File: src/rtl/bcd_to_binary_decoder_pkg.sv
// Shared definitions for the BCD-to-binary decoder: default sizing, FSM
// encoding and the reverse double-dabble adjust constants.
package bcd_to_binary_decoder_pkg;

    localparam int DEFAULT_DIGITS = 2;

    typedef enum logic [1:0] {
        ST_IDLE = 2'd0,
        ST_CONV = 2'd1,
        ST_DONE = 2'd2
    } state_t;

    localparam logic [3:0] ADJ_THRESHOLD  = 4'd8;
    localparam logic [3:0] ADJ_CORRECTION = 4'd3;

    // Smallest width w such that 10^digits - 1 fits, i.e. 2^w >= 10^digits.
    function automatic int min_bin_w(input int digits);
        longint limit;
        int     w;
        limit = 64'd1;
        for (int i = 0; i < digits; i++) begin
            limit = limit * 64'd10;
        end
        w = 0;
        while ((64'd1 << w) < limit) begin
            w = w + 1;
        end
        return w;
    endfunction

endpackage

File: src/rtl/bcd_to_binary_decoder_nibble_adjust.sv
// One BCD nibble correction step of reverse double-dabble: a nibble that
// received a shifted-in tens bit (value >= 8) is reduced by 3.
module bcd_nibble_adjust
    import bcd_to_binary_decoder_pkg::*;
(
    input  logic [3:0] nibble,
    output logic [3:0] adjusted
);

    // Nibble-local subtract; no borrow crosses into neighbouring digits.
    always_comb begin
        adjusted = nibble;
        if (nibble >= ADJ_THRESHOLD) begin
            adjusted = nibble - ADJ_CORRECTION;
        end else begin
            adjusted = nibble;
        end
    end

endmodule

File: src/rtl/bcd_to_binary_decoder.sv
// Sequential packed-BCD to binary converter behind a start/done handshake.
// Illegal digits (> 9) complete immediately with err set and a zero result.
module bcd_to_binary_decoder
    import bcd_to_binary_decoder_pkg::*;
#(
    parameter int DIGITS = DEFAULT_DIGITS,
    parameter int BIN_W  = min_bin_w(DIGITS)
) (
    input  logic                  clk_in,
    input  logic                  reset,
    input  logic                  start,
    input  logic [4*DIGITS-1:0]   bcd_in,
    output logic                  ready,
    output logic                  busy,
    output logic                  done,
    output logic                  err,
    output logic [BIN_W-1:0]      bin_out
);

    localparam int WORK_W = 4*DIGITS + BIN_W;
    localparam int STEP_W = $clog2(BIN_W + 1);

    if (BIN_W < min_bin_w(DIGITS)) begin : g_bad_bin_w
        $error("BIN_W too small to hold the largest DIGITS-digit BCD value");
    end

    state_t              state_r;
    logic [WORK_W-1:0]   work_r;
    logic [WORK_W-1:0]   shifted_s;
    logic [WORK_W-1:0]   work_next_s;
    logic [STEP_W-1:0]   step_r;
    logic [DIGITS-1:0]   digit_bad_s;
    logic                ready_r;
    logic                busy_r;
    logic                done_r;
    logic                err_r;
    logic [BIN_W-1:0]    bin_out_r;

    assign shifted_s                = work_r >> 1;
    assign work_next_s[BIN_W-1:0]   = shifted_s[BIN_W-1:0];

    for (genvar g = 0; g < DIGITS; g++) begin : g_digit
        bcd_nibble_adjust u_adjust (
            .nibble   (shifted_s[BIN_W + 4*g +: 4]),
            .adjusted (work_next_s[BIN_W + 4*g +: 4])
        );
        assign digit_bad_s[g] = (bcd_in[4*g +: 4] > 4'd9);
    end

    // Handshake FSM, conversion datapath and registered outputs.
    always_ff @(posedge clk_in or posedge reset) begin
        if (reset) begin
            state_r   <= ST_IDLE;
            work_r    <= '0;
            step_r    <= '0;
            ready_r   <= 1'b1;
            busy_r    <= 1'b0;
            done_r    <= 1'b0;
            err_r     <= 1'b0;
            bin_out_r <= '0;
        end else begin
            case (state_r)
                ST_IDLE: begin
                    if (start) begin
                        ready_r <= 1'b0;
                        if (|digit_bad_s) begin
                            state_r   <= ST_DONE;
                            done_r    <= 1'b1;
                            err_r     <= 1'b1;
                            bin_out_r <= '0;
                        end else begin
                            state_r <= ST_CONV;
                            work_r  <= {bcd_in, {BIN_W{1'b0}}};
                            step_r  <= '0;
                            busy_r  <= 1'b1;
                        end
                    end
                end
                ST_CONV: begin
                    work_r <= work_next_s;
                    step_r <= step_r + STEP_W'(1);
                    // The final step's shifted low bits are the binary result.
                    if (step_r == STEP_W'(BIN_W - 1)) begin
                        state_r   <= ST_DONE;
                        bin_out_r <= work_next_s[BIN_W-1:0];
                        err_r     <= 1'b0;
                        done_r    <= 1'b1;
                        busy_r    <= 1'b0;
                    end
                end
                ST_DONE: begin
                    state_r <= ST_IDLE;
                    done_r  <= 1'b0;
                    ready_r <= 1'b1;
                end
                default: begin
                    state_r <= ST_IDLE;
                    ready_r <= 1'b1;
                    busy_r  <= 1'b0;
                    done_r  <= 1'b0;
                end
            endcase
        end
    end

    assign ready   = ready_r;
    assign busy    = busy_r;
    assign done    = done_r;
    assign err     = err_r;
    assign bin_out = bin_out_r;

endmodule

File: config.mk
export PLATFORM = asap7
export DESIGN_NAME = bcd_to_binary_decoder
export DESIGN_NICKNAME = d
export VERILOG_FILES = /design/src/rtl/bcd_to_binary_decoder_pkg.sv /design/src/rtl/bcd_to_binary_decoder_nibble_adjust.sv /design/src/rtl/bcd_to_binary_decoder.sv
export SDC_FILE = /design/constraint.sdc
export NUM_CORES = 1
export LEC_CHECK = 0
export ABC_CLOCK_PERIOD_IN_PS = 170
export BUFFER_PORTS_ARGS = -buffer_cell BUFx2_ASAP7_75t_R
export CAP_MARGIN = 30
export CORE_MARGIN = 1.2
export CORE_UTILIZATION = 25
export CORNER = BC
export CTS_BUF_LIST = BUFx2_ASAP7_75t_R BUFx4_ASAP7_75t_R BUFx8_ASAP7_75t_R
export CTS_CLUSTER_SIZE = 28
export DETAILED_ROUTE_END_ITERATION = 8
export GPL_TIMING_DRIVEN = 0
export PLACE_DENSITY = 0.52
export SETUP_SLACK_MARGIN = 2.0
export SYNTH_ARGS = -nofsm -noshare
export SYNTH_HDL_FRONTEND = slang
export SYNTH_SLANG_ARGS = --single-unit
File: constraint.sdc
# times in ps, capacitances in fF
create_clock -name clk_in -period 170 [get_ports clk_in]
set_clock_uncertainty 10 [all_clocks]
set_input_delay 17 -clock clk_in [delete_from_list [all_inputs] [get_ports clk_in]]
set_output_delay 17 -clock clk_in [all_outputs]
set_load 3 [all_outputs]
==> Yosys cells after proc, flatten, opt, wreduce, memory -nomap -nowiden <==
Cells that the tools add are included.
{ "totals": {"register_bits": 31, "in_bits": 11, "output_inout_bits": 11, "word_cells": 60} }
{ "op_classes": {"addsub": 3, "order_cmp": 4, "n_eq_ne": 7, "muxes": 27, "bitwise": 2, "n_reduce_logical": 9} }
{ "op_table": {"columns": ["op", "n"], "rows": [
  ["two-way mux 15 bit", 2],
  ["one-hot mux 15 bit (2 select lines)", 1],
  ["two-way mux 7 bit", 3],
  ["one-hot mux 7 bit (2 select lines)", 1],
  ["greater-than comparator 4 bit, second input constant", 2],
  ["two-way mux 4 bit", 2],
  ["!= test 2 bit, second input constant", 4],
  ["AND reduction 4 bit", 2],
  ["two-way mux 1 bit", 7],
  ["two-way mux 2 bit", 3],
  ["two-way mux 3 bit", 2],
  ["one-hot mux 1 bit (2 select lines)", 3],
  ["one-hot mux 3 bit (2 select lines)", 1],
  ["AND reduction 3 bit", 2],
  ["greater-or-equal comparator 3 x 4 -> 1 bit, second input constant", 1],
  ["greater-or-equal comparator 4 bit, second input constant", 1],
  ["one-hot mux 2 bit (2 select lines)", 1],
  ["AND reduction 2 bit", 2],
  ["subtractor 3 x 2 -> 4 bit, second input constant", 1],
  ["subtractor 4 x 2 -> 4 bit, second input constant", 1],
  ["adder 3 x 1 -> 3 bit, second input constant", 1],
  ["equality test 3 bit, second input constant", 1],
  ["one-hot mux 1 bit (3 select lines)", 1],
  ["equality test 2 x 1 -> 1 bit, second input constant", 1],
  ["5 further kinds", 6]
]} }

==> Depth between registers and ports, before layout <==
Gate-level depths: netlist of run 1.
{ "depth": {"ltp_word": 5, "depth_mapped": 6, "mapped_depth_nobuf": 4} }

==> Cells and area by module <==
A second synthesis of run 1 with hierarchy kept.
{ "hier_totals": {"cells_unflattened": 153, "area_unflattened_um2": 23.066} }
{ "modules_own_cells": {"columns": ["mod", "instances", "cells_per_inst", "area_each_um2", "seq_area_each_um2"], "rows": [
  ["bcd_to_binary_decoder", 1, 137, 21.228, 11.372],
  ["bcd_nibble_adjust", 2, 8, 0.919, 0.000]
]} }

==> Worst setup path before layout of run 1 <==
Ideal clock, no wire load.
{ "synth_timing": {"path_type": "reg-to-reg", "from": "register state_r[1]", "to": "register work_r[10]", "setup_ps": 15.2, "arrival_ps": 145.0, "required_ps": 144.8, "slack_ps": -0.2, "stages_incl_launch_ff": 6, "n_path_buf": 1, "period_less_slack_ps": 170.2, "cell_sequence": "DFFASRHQNx1 BUFx4f INVx1 OR4x2 OA211x2 AOI21x1"} }
{ "synth_between": {"elab_chain_cells": 3} }
{ "synth_rtl": {"columns": ["item", "line_no", "rtl"], "rows": [
  ["start, declared", "bcd_to_binary_decoder.sv:27", "state_t state_r;"],
  ["start signal, assigned", "bcd_to_binary_decoder.sv:53", "state_r <= ST_IDLE;"],
  ["start signal, assigned", "bcd_to_binary_decoder.sv:67", "state_r <= ST_DONE;"],
  ["start signal, assigned", "bcd_to_binary_decoder.sv:72", "state_r <= ST_CONV;"],
  ["zero test 2 bit / equality test 2 x 1 -> 1 bit (equally long branches)", "bcd_to_binary_decoder.sv:62", "case (state_r)"],
  ["!= test 2 bit (no line) / nonzero test 2 bit (equally long branches)", null, null],
  ["AND reduction 3 bit (no line)", null, null],
  ["end signal, assigned", "bcd_to_binary_decoder.sv:73", "work_r <= {bcd_in, {BIN_W{1'b0}}};"],
  ["end signal, assigned", "bcd_to_binary_decoder.sv:80", "work_r <= work_next_s;"],
  ["end, declared", "bcd_to_binary_decoder.sv:28", "logic [WORK_W-1:0] work_r;"]
]} }
Parallel ways exist; a longest one is shown, timed or not.
A chain may end at the register's enable or synchronous reset.

==> Final worst setup path of run 1 <==
{ "layout_timing": {"from": "register state_r[0]", "to": "register err_r (netlist: err)"} }
{ "layout_between": {"elab_chain_cells": 3} }
{ "layout_rtl": {"columns": ["item", "line_no", "rtl"], "rows": [
  ["equality test 2 x 1 -> 1 bit / zero test 2 bit (equally long branches)", "bcd_to_binary_decoder.sv:62", null],
  ["!= test 2 bit (no line) / nonzero test 2 bit (equally long branches)", null, null],
  ["AND reduction 4 bit (no line)", null, null],
  ["end signal, assigned", "bcd_to_binary_decoder.sv:59", "err_r <= 1'b0;"],
  ["end signal, assigned", "bcd_to_binary_decoder.sv:69", "err_r <= 1'b1;"],
  ["end signal, assigned", "bcd_to_binary_decoder.sv:86", "err_r <= 1'b0;"],
  ["end, declared", "bcd_to_binary_decoder.sv:36", "logic err_r;"]
]} }
Parallel ways exist; a longest one is shown, timed or not.

==> results of run 1 <==
layout make-up:
class | instances | area share (%)
tap | 68 | 6.573
inverter | 22 | 3.480
clock buffer | 6 | 1.788
sequential | 30 | 37.70
timing repair buffer | 44 | 12.52
buffer | 8 | 3.818
tie | 30 | 4.350
multi-input combinational | 77 | 29.29
clock inverter | 2 | 0.4833
worst max path at each step:
stage,start,end,depth (start not counted)
final,state_r[0]$_DFFE_PP0P_,err$_DFFE_PP0P_,5
after global routing,state_r[0]$_DFFE_PP0P_,err$_DFFE_PP0P_,5
after CTS,state_r[0]$_DFFE_PP0P_,err$_DFFE_PP0P_,5
after detailed placement,state_r[1]$_DFFE_PP0P_,work_r[14]$_DFFE_PP0P_,5
after global placement,state_r[0]$_DFFE_PP0P_,work_r[10]$_DFFE_PP0P_,6
after floorplan,state_r[0]$_DFFE_PP0P_,work_r[10]$_DFFE_PP0P_,6
layout by cell type (no fill, tap or decap), types with 2 or more instances in the layout:
cell,instances
AOI21x1_ASAP7_75t_R,4
BUFx6f_ASAP7_75t_R,9
NOR2x1_ASAP7_75t_R,3
BUFx2_ASAP7_75t_R,39
BUFx12f_ASAP7_75t_R,2
OAI22x1_ASAP7_75t_R,14
AND3x1_ASAP7_75t_R,8
OA21x2_ASAP7_75t_R,2
INVx1_ASAP7_75t_R,20
BUFx3_ASAP7_75t_R,7
DFFASRHQNx1_ASAP7_75t_R,30
INVx2_ASAP7_75t_R,2
AO21x1_ASAP7_75t_R,14
OR4x2_ASAP7_75t_R,2
TIEHIx1_ASAP7_75t_R,30
OAI21x1_ASAP7_75t_R,5
NOR2x2_ASAP7_75t_R,3
NAND2x2_ASAP7_75t_R,2
OR3x1_ASAP7_75t_R,3
AO32x1_ASAP7_75t_R,2
AND2x2_ASAP7_75t_R,5
critical path, delay by kind of cell, from the launching register on:
| kind | cells | cell delay, ps |
|---|---|---|
| AO/OA/AOI/OAI | 2 | 32 |
| AND/OR/NAND/NOR | 1 | 35 |
| buffers and inverters | 2 | 37 |
| flip-flops | 1 | 45 |
routing by layer:
| metal | global-route usage (%) | up-vias |
|---|---|---|
| M7 | 0 | - |
| M6 | 0 | 0 |
| M5 | 1.383 | 0 |
| M4 | 1.280 | 17 |
| M3 | 7.970 | 51 |
| M2 | 9.317 | 864 |
| M1 | - | 598 |
cell families after synthesis:
group,count (synthesis),share of synthesized area [%]
compound gates,44,24.20
xor+xnor,2,1.467
buf+inv,30,9.000
flops,30,52.00
other cells,1,0.2000
simple gates,31,13.13
flip-flops by register name (all words and copies together) (netlist names):
name / count
bin_out: 7
busy: 1
done: 1
err: 1
ready: 1
state_r: 2
step_r: 3
work_r: 14
cell usage after synthesis (2+ instances only):
cell	count	area, sq um
AND2x2_ASAP7_75t_R	5	0.4374
AND3x1_ASAP7_75t_R	8	0.6998
AO21x1_ASAP7_75t_R	14	1.225
AO32x1_ASAP7_75t_R	2	0.2333
AOI21x1_ASAP7_75t_R	4	0.4666
BUFx2_ASAP7_75t_R	2	0.1458
BUFx6f_ASAP7_75t_R	4	0.5832
DFFASRHQNx1_ASAP7_75t_R	30	11.37
INVx1_ASAP7_75t_R	21	0.9185
NAND2x1_ASAP7_75t_R	2	0.1750
NOR2x1_ASAP7_75t_R	6	0.5249
OA21x2_ASAP7_75t_R	2	0.2041
OAI21x1_ASAP7_75t_R	5	0.5832
OAI22x1_ASAP7_75t_R	14	2.041
OR3x1_ASAP7_75t_R	3	0.2624
OR4x2_ASAP7_75t_R	2	0.2333
where the power goes:
| group | internal (W) | switching (W) | total (W) | leakage, nW |
|---|---|---|---|---|
| registers | 0.000352 | 0.0000921 | 0.000444 | 3.28 |
| clock network | 0.0000715 | 0.0000973 | 0.000169 | 0.468 |
| logic | 0.000364 | 0.000326 | 0.000690 | 10.3 |
| total | 0.000788 | 0.000515 | 0.00130 | 14.1 |
what timing repair did:
action	4_1_cts	5_1_grt
setup buffers	9	1
hold buffers	10	2
gates resized for setup	5	6
pin swaps	3	2
endpoints found under the hold margin	9	9
setup endpoints to repair	18	24
metrics by stage:
stage                     instance area [sq um]  power (W)  hold WS, ps
after detailed placement                  26.68   0.001008        24.40
after floorplan                           23.17  0.0009310        9.918
after global placement                    26.68   0.001007        24.40
after CTS                                 29.29   0.001268        1.377
after global routing                      30.17   0.001358       0.5622
final                                     30.17   0.001303        2.155
==> results by stage, run 1 <==
CTS:
- The CTS clock-pin slew for the worst setup and hold paths is 23 ps.
- The later-pin clock latency in the skew report is 37 ps.
- The worst-case clock buffer depth is 2.
- The clock tree synthesis step divided the H-tree into 2 levels.
- The number of buffers added by the clock tree synthesis step is 5.
- The clock sink count is 30.
- Clock tree synthesis selected as its root buffer the cell BUFx2_ASAP7_75t_R.
- The clock tree from TritonCTS is built.

Critical path:
- Of all nets on the critical path, the largest fanout is 9.
- At the worst endpoint, the required time is 185 ps.
- The worst register-to-register path begins at state_r[0]$_DFFE_PP0P_.
- In this run the critical register-to-register path is captured at err$_DFFE_PP0P_.
- The worst setup path is launched from a register.
- The worst path arrival time is 191 ps.
- The signal on the critical path passes through BUFx6f > OR4x2 > AOI221x1 > BUFx6f > OA21x2.
- By instance count, the cell type seen most on the critical path is BUFx6f_ASAP7_75t_R.
- The slowest stage of the critical path belongs to the cell DFFASRHQNx1_ASAP7_75t_R.
- Counting cells, the worst reg-to-reg path comes to 5.
- In this design, the stage delay of the slowest critical-path cell is 45 ps.
- The worst setup slack for register-to-register paths is -5 ps.
- The worst setup path is of the register to register kind.
- STA classifies the critical path endpoint as a register.

Route:
- In the routed layout, each cell is associated on average with a via count of 5.331.
- The via total after detailed routing is 1530.
- After detailed routing, the total wire length is 424 microns.
- The remaining number of nets flagged by the antenna check after routing is 0.
- After detailed routing, the M3 layer carries 205 microns of wire.
- The M2 routed wirelength after detailed routing is 183 microns.
- Summed over all nets, wire length on M4 after detailed routing comes to 19 microns.
- The DRC violation count after routing is 0.
- The detailed router used layers up to and including M5.
- The mean routed wirelength per cell is 1.477 microns.
- The detailed router finished its first iteration with 38 violations.
- The first detailed-routing pass ran for 2 iterations.

Finish:
- The number of nets in the finished design is 229.
- After filler insertion, the fill cell instance count of the layout stands at 433.
- The share of post-route cells with drive strength above 1 is 37.90%.
- In the final layout, the multi-input gates occupy 8.835 sq um.
- The utilization of the core after routing is 35.38%.
- The area growth from synthesis to layout is 37.93%.
- The post-route non-filler standard cell count is 287.
- 0 antenna diodes ended up in the layout.
- The flip-flop and latch area is 11.37 sq um.

STA:
- The worst relative slew slack is 76.50%.
- After layout, the worst setup slack is -5.202 ps.
- The total count of max-transition violations in the final report came to 0.
- The transition at the pin with the smallest max-transition slack is 75.20 ps.
- The part of the cycle the worst path needs is 103.1%.
- The final-layout setup total negative slack is -31.38 ps.
- The final number of setup-violating endpoints is 9.
- The minimum clock period after layout is 175.2 ps.
- The hold violation count in the final report is 0.
- Setup repair after global routing could not meet its margin everywhere.
- Timing would allow up to 5.708 GHz.

Place:
- Input and output buffers added on the ports amount to 21.
- Once detailed placement completed, the half-perimeter wirelength came to 307.4 microns.
- Once placement completed, the tool counted placed cells totaling 256.
- Routability-driven placement finished with a final weighted congestion of 0.5213.
- Prior to clock tree synthesis, the placed netlist has a worst setup slack of -5.199 ps.

Floorplan:
- The die outline area is 138.1 sq um.
- The area inside the core boundary is 85.26 sq um.
- The floorplan has 34 rows.
- The chip width is 11.75 microns.
- 22 I/O pins were placed.
- Once the floorplan was initialized, standard cells occupied 25.65% of the core.
- From bottom edge to top edge, the die measures 11.75 microns.

Logic synthesis:
- The fraction of registers with async set or reset after synthesis is 100.0%.
- In the synthesized netlist, the number of instances is 138.
- The synthesized netlist occupies a cell area of 21.87 sq um.
- The fraction of the yosys area taken by sequential cells is 52.00%.
- The top flip-flop cell by instance count after synthesis is DFFASRHQNx1_ASAP7_75t_R.
- The count of unique library cells instantiated by Yosys is 30.
- A synthesized cell averages 0.1585 sq um.
- For this run, the number of Yosys warnings is 1.
- The synthesized design contains 30 register bits.

Global route:
- The total congestion overflow after global routing is 0.
- The first global-routing pass estimated 718 microns of wire.
- Entering global routing, the biggest net connects 31 pins.
- The total track usage is 4.078%.
- The number of global-route vias before repair is 1527.

Run:
- The max-cap check violation count is 0.

Pwr:
- For this design the static power due to leakage is 14.05 nW.
- For this design the ratio of total power to cell area is 43190 nW/um^2.
- The highest ir drop seen on vdd is 6787 uV.

Min path:
- The hold path startpoint is start.
- The class of the most critical hold timing path is input port to register.
- The worst hold path was traced through 4 stages.
- For hold timing, the worst endpoint is ready$_DFFE_PP1P_.

Status:
- The flow ran to the end, but the final reports show violations.
- The final reports fail on setup timing.
(Power assumes the default switching activity.)
==> inputs of run 2 (changes only) <==
--- a/config.mk
+++ b/config.mk
@@ -15,6 +15,7 @@
 export CTS_CLUSTER_SIZE = 28
 export DETAILED_ROUTE_END_ITERATION = 8
 export GPL_TIMING_DRIVEN = 0
+export HOLD_SLACK_MARGIN = 10.0
 export PLACE_DENSITY = 0.52
 export SETUP_SLACK_MARGIN = 2.0
 export SYNTH_ARGS = -nofsm -noshare
==> results by stage, run 2 (synthesis gave the netlist of run 1 again) <==
Critical path:
- The startpoint kind of the worst setup timing path is a register.
- For the worst setup path, the data required time is 186 ps.
- The worst path arrival time is 190 ps.
- For this design, the slowest cell found on the critical path is DFFASRHQNx1_ASAP7_75t_R.
- The endpoint kind of the worst setup timing path is a register.
- The number of cells on the worst reg-to-reg path is 5.
- The critical path in this run is classified as register to register.
- Along the worst path, the maximum fanout reaches 9.
- The dominant cell type by count on the critical path is BUFx6f_ASAP7_75t_R.
- The delay of the slowest critical-path stage is 45 ps.
- The signal on the critical path passes through BUFx6f > OR4x2 > AOI221x1 > BUFx6f > OA21x2.
- The worst register-to-register path has a setup slack of -5 ps.

STA:
- Static timing analysis puts the maximum clock frequency at 5.727 GHz.
- The minimum clock period after layout is 174.6 ps.
- In this run the tightest slew margin relative to its limit is 86.10%.
- The worst hold slack across all endpoints is 14.16 ps.
- The final number of setup-violating endpoints is 7.
- Of the available clock period, the critical path in the final layout requires 102.7%.
- The hold violation count in the final report is 0.
- Once routing completed, OpenROAD measured the worst setup slack at -4.597 ps.
- Setup repair after global routing could not meet its margin everywhere.
- For the pin with the worst max-slew slack, the measured transition is 44.48 ps.
- The total count of max-transition violations in the final report was 0.

CTS:
- The tree is rooted in a BUFx2_ASAP7_75t_R.
- The clock sink count is 30.
- The later pin in the worst-skew pair is clocked with a latency of 37 ps.
- The number of buffers added by the clock tree synthesis step is 5.
- Clock-pin slew was measured on the worst setup and hold paths at 23 ps.
- The number of H-tree levels is 2.
- No sink is reached through more buffers than the 2 on the longest clock path.
- The clock tree from TritonCTS is built.

Floorplan:
- The number of placement rows is 34.
- The die is 11.75 microns tall.
- The area inside the core boundary is 85.26 sq um.
- The floorplan step set the die width to 11.75 microns.
- Pin placement for this block handled 22 I/O pins.
- The initial utilization of the core area, before any placement, comes to 25.65%.
- The die covers 138.1 sq um.

Run:
- The max-cap check violation count is 0.

Global route:
- Entering global routing, the biggest net connects 31 pins.
- For this run, the total global-route usage over all layers was measured as 4.114%.
- The first-pass GRT wire length is 726 microns.
- The number of global-route vias before repair is 1567.
- After global routing the overflow that remains totals 0.

Place:
- After detailed placement, the total cell area comes to 26.68 sq um.
- At the end of routability-driven placement, the weighted congestion stood at 0.5213.
- The HPWL after detailed placement is 307.4 microns.
- The total of buffers placed on input and output ports is 21.

Finish:
- The register with the most flip-flops in the layout has 14 of them.
- The post-route cell area is 31.59 sq um.
- In the layout the commonest cells are 51 x BUFx2_ASAP7_75t_R, 30 x DFFASRHQNx1_ASAP7_75t_R, 30 x TIEHIx1_ASAP7_75t_R.
- The share of post-route cells with drive strength above 1 is 42.80%.
- Ranked by flip-flop count, first place goes to work_r.
- 0 antenna diodes ended up in the layout.
- The leading cell type in the layout, fill and taps excluded is BUFx2_ASAP7_75t_R.
- The number of nets in the finished design is 246.
- The area growth from synthesis to layout is 44.47%.

Route:
- The number of DRC markers after the initial detailed-route iteration is 47.
- The remaining number of nets flagged by the antenna check after routing is 0.
- After detailed routing, the number of remaining DRC violations is 0.
- The via density per instance is 5.309.
- The pre-antenna-repair detailed-routing pass consisted of 2 iterations.
- The via total after detailed routing is 1614.
- The mean routed wirelength per cell is 1.444 microns.
- The final layout contains routed wiring with a total length of 439 microns.

Pwr:
- The completed layout was analyzed and its total power is 0.001340 W.
- Dividing total power by cell area gives a power density of 42400 nW/um^2.
- The highest ir drop seen on vdd is 7339 uV.
- For this design the static power due to leakage is 15.18 nW.

Status:
- The run finished, with violations left.
- The checks that failed: setup timing.

Min path:
- The path class of the tightest hold or removal check is input port to register.
- The worst hold path passes through 5 cells.
[run 2: cell types whose count changed in the layout (fill, tap and decap cells not counted)]
cell,change
BUFx2_ASAP7_75t_R,+12
BUFx3_ASAP7_75t_R,+4
BUFx6f_ASAP7_75t_R,+1
NOR2x1_ASAP7_75t_R,-1
NOR2x2_ASAP7_75t_R,+1
[run 2: cell type report]
type,instances,area [sq um]
buffer,8,1.152
sequential,30,11.37
fill,440,53.67
inverter,22,1.050
timing repair buffer,61,5.147
multi-input combinational,77,8.894
clock inverter,2,0.1458
clock buffer,6,0.5395
tie,30,1.312
tap,68,1.983
[run 2: worst max-delay path, delay by kind of cell, from the launching register on]
family | cells | cell delay [ps]
flip-flops | 1 | 45
buffers and inverters | 2 | 37
AND/OR/NAND/NOR | 1 | 35
AO/OA/AOI/OAI | 2 | 32
[run 2: final timing paths]
path	to	startpoint
hold / removal	ready$_DFFE_PP1P_	start
setup / recovery	err$_DFFE_PP0P_	state_r[0]$_DFFE_PP0P_
setup reg to reg	err$_DFFE_PP0P_	state_r[0]$_DFFE_PP0P_
max in group asynchronous	busy$_DFFE_PP0P_	reset
min in group asynchronous	ready$_DFFE_PP1P_	reset
hold reg to reg	bin_out[1]$_DFFE_PP0P_	bin_out[1]$_DFFE_PP0P_
[run 2: where the power goes]
group / total [W] / leakage, nW / switching [W] / internal, W
Clock: 0.000169 / 0.468 / 0.0000976 / 0.0000715
Sequential: 0.000446 / 3.28 / 0.0000937 / 0.000352
Combinational: 0.000725 / 11.4 / 0.000334 / 0.000391
Total: 0.00134 / 15.2 / 0.000525 / 0.000815
[run 2: metal layers]
| layer | GRT usage [%] | wire [microns] | vias to the layer above |
|---|---|---|---|
| M5 | 1.503 | 18 | 0 |
| M3 | 7.970 | 213 | 55 |
| M2 | 9.397 | 186 | 910 |
| M7 | 0 | 0 | - |
| M6 | 0 | 0 | 0 |
| M1 | - | - | 632 |
| M4 | 1.280 | 20 | 17 |
[run 2: through the flow]
| step | worst slack [ps] | cells | setup TNS (ps) | util (%) |
|---|---|---|---|---|
| 6_report | -4.597 | 304 | -24.64 | 37.06 |
| 5_1_grt | -10.10 | 304 | -100.4 | 37.06 |
| 4_1_cts | -4.315 | 291 | -11.36 | 35.04 |
| 3_5_place_dp | -5.199 | 256 | -23.03 | 31.29 |
| 3_3_place_gp | -5.088 | 256 | -19.19 | 31.29 |
| 2_1_floorplan | 1.713 | 167 | 0 | - |
[run 2: repair_timing]
item                                    in CTS  in global routing
pin swaps                                    3                  3
hold buffers                                18                  6
gates resized for setup                      5                  8
endpoints found under the hold margin       12                 10
endpoints found under the setup margin      18                 24
setup buffers                                9                  6
==> inputs of run 3 (changes only) <==
--- a/config.mk
+++ b/config.mk
@@ -16,7 +16,6 @@
 export DETAILED_ROUTE_END_ITERATION = 8
 export GPL_TIMING_DRIVEN = 0
 export HOLD_SLACK_MARGIN = 10.0
-export PLACE_DENSITY = 0.52
 export SETUP_SLACK_MARGIN = 2.0
 export SYNTH_ARGS = -nofsm -noshare
 export SYNTH_HDL_FRONTEND = slang
==> results by stage, run 3 (synthesis gave the netlist of run 1 again) <==
Finish:
- The register name with the most flops is work_r.
- The post-route cell area is 31.52 sq um.
- The number of flip-flops in the largest register is 14.
- The utilization of the core after routing is 36.97%.
- The leading cell type in the layout, fill and taps excluded is BUFx2_ASAP7_75t_R.
- Relative to the synthesized area, the layout overhead comes to 44.13%.
- The number of nets in the finished design is 248.
- The antenna diode instance count is 0.
- Of the cells placed in the final design, the portion with a size suffix greater than 1 is 42.02%.
- The library cells used most frequently in the layout, excluding fill and tap cells, are 52 x BUFx2_ASAP7_75t_R, 30 x DFFASRHQNx1_ASAP7_75t_R, 30 x TIEHIx1_ASAP7_75t_R.
- Counting the fill cells in the layout gives 418.

STA:
- For the finished layout, the period the worst path requires is 177.4 ps.
- In the final timing run, aggregate negative setup slack is -74.45 ps.
- Setup repair after global routing could not meet its margin everywhere.
- The hold violation count in the final report is 0.
- The upper clock frequency limit is 5.637 GHz.
- The total count of max-transition violations in the final report was 0.
- The worst pin sits at a relative slew slack of 86.21%.
- The transition at the pin with the smallest max-transition slack is 44.13 ps.
- In the post-route analysis, the smallest setup slack over all paths is -7.394 ps.
- Setup violations remaining at the end of the flow were counted as 23.
- The part of the cycle the worst path needs is 104.3%.

Critical path:
- The worst register-to-register path has a depth of 7.
- The delay of the slowest critical-path stage is 48 ps.
- The peak fanout along the critical path is 7.
- The endpoint kind of the worst setup timing path is a register.
- The highest-delay cell along the critical path is DFFASRHQNx1_ASAP7_75t_R.
- The worst setup slack for register-to-register paths is -7 ps.
- The endpoint of the worst-slack reg-to-reg timing path is step_r[1]$_DFFE_PP0P_.
- At the worst endpoint, the required time is 184 ps.
- Traced cell by cell, the critical path runs through BUFx6f > INVx6 > AO32x1 > BUFx6f > BUFx3 > AOI21x1 > AO21x1.
- The critical path is of the register to register type.
- The dominant cell type by count on the critical path is BUFx6f_ASAP7_75t_R.
- The worst flop-to-flop path startpoint is state_r[0]$_DFFE_PP0P_.
- The startpoint kind of the worst setup timing path is a register.
- The worst path arrival time is 191 ps.

Global route:
- Global routing finished with a remaining overflow of 0.
- The number of global-route vias before repair is 1535.
- Entering global routing, the biggest net connects 31 pins.
- The first-pass GRT wire length is 730 microns.
- The total track usage is 4.129%.

Min path:
- The worst hold path cell count is 5.
- For hold timing, the worst endpoint is ready$_DFFE_PP1P_.
- The path class of the tightest hold or removal check is input port to register.
- The hold path startpoint is start.

Place:
- The post-place setup slack is -6.266 ps.
- The post-detailed-placement cell area is 26.68 sq um.
- The final weighted congestion of routability-driven global placement is 0.5472.
- The total of buffers placed on input and output ports is 21.
- Detailed placement ended at an HPWL of 300.4 microns.

Route:
- In the routed layout, each cell is associated on average with a via count of 5.438.
- Once detail routing completed, the nets flagged for antenna violations numbered 0.
- The DRC violation count after routing is 0.
- The mean routed wirelength per cell is 1.451 microns.
- The routed layout has 1664 vias.
- After the first detailed-routing iteration, the DRC count stood at 48.
- The count of TritonRoute iterations in the first routing pass is 4.
- Wires add up to 444 microns.

Pwr:
- The highest ir drop seen on vdd is 7435 uV.
- The power per cell area is 42040 nW/um^2.
- The relative contribution of sequential cells to total power is 33.8%.
- Net switching is 39.12% of the power.
- Summed over all cells, the static leakage comes to 15.03 nW.
- Combinational logic is responsible for 53.4% of the overall power.
- The internal power contribution is 0.0008068 W.
- The clock network is responsible for 12.9% of the overall power.
- The switching power is 0.0005184 W.

Floorplan:
- For this configuration, the core starts out at a cell density of 25.65%.
- The die covers 138.1 sq um.
- The number of top-level pins is 22.
- The total area inside the core boundary comes to 85.26 sq um.
- Measured along the x axis, the die boundary spans 11.75 microns.
- The vertical die dimension is 11.75 microns.
- The floorplan has 34 rows.

CTS:
- Clock-pin slew was measured on the worst setup and hold paths at 23 ps.
- The later-pin clock latency in the skew report is 37 ps.
- The number of H-tree levels is 2.
- In this run, CTS created clock tree buffers numbering 5.
- For this design, the sink count on the clock tree is 30.
- No sink is reached through more buffers than the 2 on the longest clock path.
- Clock tree synthesis selected as its root buffer the cell BUFx2_ASAP7_75t_R.
- The clock tree from TritonCTS is built.

Status:
- The checks that failed: setup timing.
- The flow ran to the end, but the final reports show violations.

Run:
- The max-cap check violation count is 0.
[run 3: how the worst max path moves through the flow]
| stage | startpoint | cells past startpoint | to |
|---|---|---|---|
| after floorplan | state_r[0]$_DFFE_PP0P_ | 6 | work_r[10]$_DFFE_PP0P_ |
| after global placement | state_r[1]$_DFFE_PP0P_ | 5 | work_r[14]$_DFFE_PP0P_ |
| after detailed placement | state_r[0]$_DFFE_PP0P_ | 6 | work_r[10]$_DFFE_PP0P_ |
| after CTS | state_r[0]$_DFFE_PP0P_ | 6 | work_r[10]$_DFFE_PP0P_ |
| after global routing | state_r[0]$_DFFE_PP0P_ | 7 | step_r[1]$_DFFE_PP0P_ |
| final | state_r[0]$_DFFE_PP0P_ | 7 | step_r[1]$_DFFE_PP0P_ |
[run 3: layer usage]
layer | part of all wire (%) | wire length (microns) | vias up | GRT usage (%)
M2 | 40 | 179 | 938 | 9.262
M3 | 49 | 219 | 71 | 7.902
M4 | 5.6 | 25 | 19 | 1.251
M5 | 4.5 | 20 | 0 | 1.864
M7 | 0 | 0 | - | 0
M1 | - | - | 636 | -
M6 | 0 | 0 | 0 | 0
[run 3: critical path: cells and delay by family (launching register included)]
kind,cells,cell delay [ps]
buffers and inverters,4,56
DFF,1,48
AOI/OAI and AO/OA,3,47
[run 3: power groups by stage]
| stage | logic, W | registers, W | clock network [W] |
|---|---|---|---|
| floorplan | 0.000489 | 0.000442 | 0 |
| CTS | 0.000672 | 0.000445 | 0.000173 |
| global route | 0.000738 | 0.000454 | 0.000181 |
| global placement | 0.000552 | 0.000451 | 0 |
| detailed placement | 0.000554 | 0.000452 | 0 |
| finish | 0.000707 | 0.000447 | 0.000170 |
[run 3: cell type report]
| class | count | area, sq um | share of cell area, % |
|---|---|---|---|
| plain buffers | 8 | 1.035 | 3.284 |
| clock buffers | 6 | 0.5395 | 1.711 |
| clock inverters | 2 | 0.1458 | 0.4625 |
| inverters | 22 | 1.050 | 3.330 |
| multi-input cells | 77 | 8.719 | 27.66 |
| flip-flops and latches | 30 | 11.37 | 36.08 |
| well taps | 68 | 1.983 | 6.290 |
| tie cells | 30 | 1.312 | 4.163 |
| repair buffers | 63 | 5.365 | 17.02 |
[run 3: per-stage QoR]
stage          instances  power [W]  hold slack, ps
2_1_floorplan        167  0.0009310           9.918
3_3_place_gp         256   0.001003           24.30
3_5_place_dp         256   0.001006           24.25
4_1_cts              298   0.001291           14.18
5_1_grt              306   0.001373           15.38
6_report             306   0.001325           15.95
[run 3: timing repair]
action / CTS / global route
cloned: 1 / 0
hold buffers: 19 / 5
setup buffers: 14 / 2
pin swaps: 5 / 3
endpoints found under the setup margin: 14 / 27
resized for setup: 4 / 6
endpoints found under the hold margin: 11 / 9
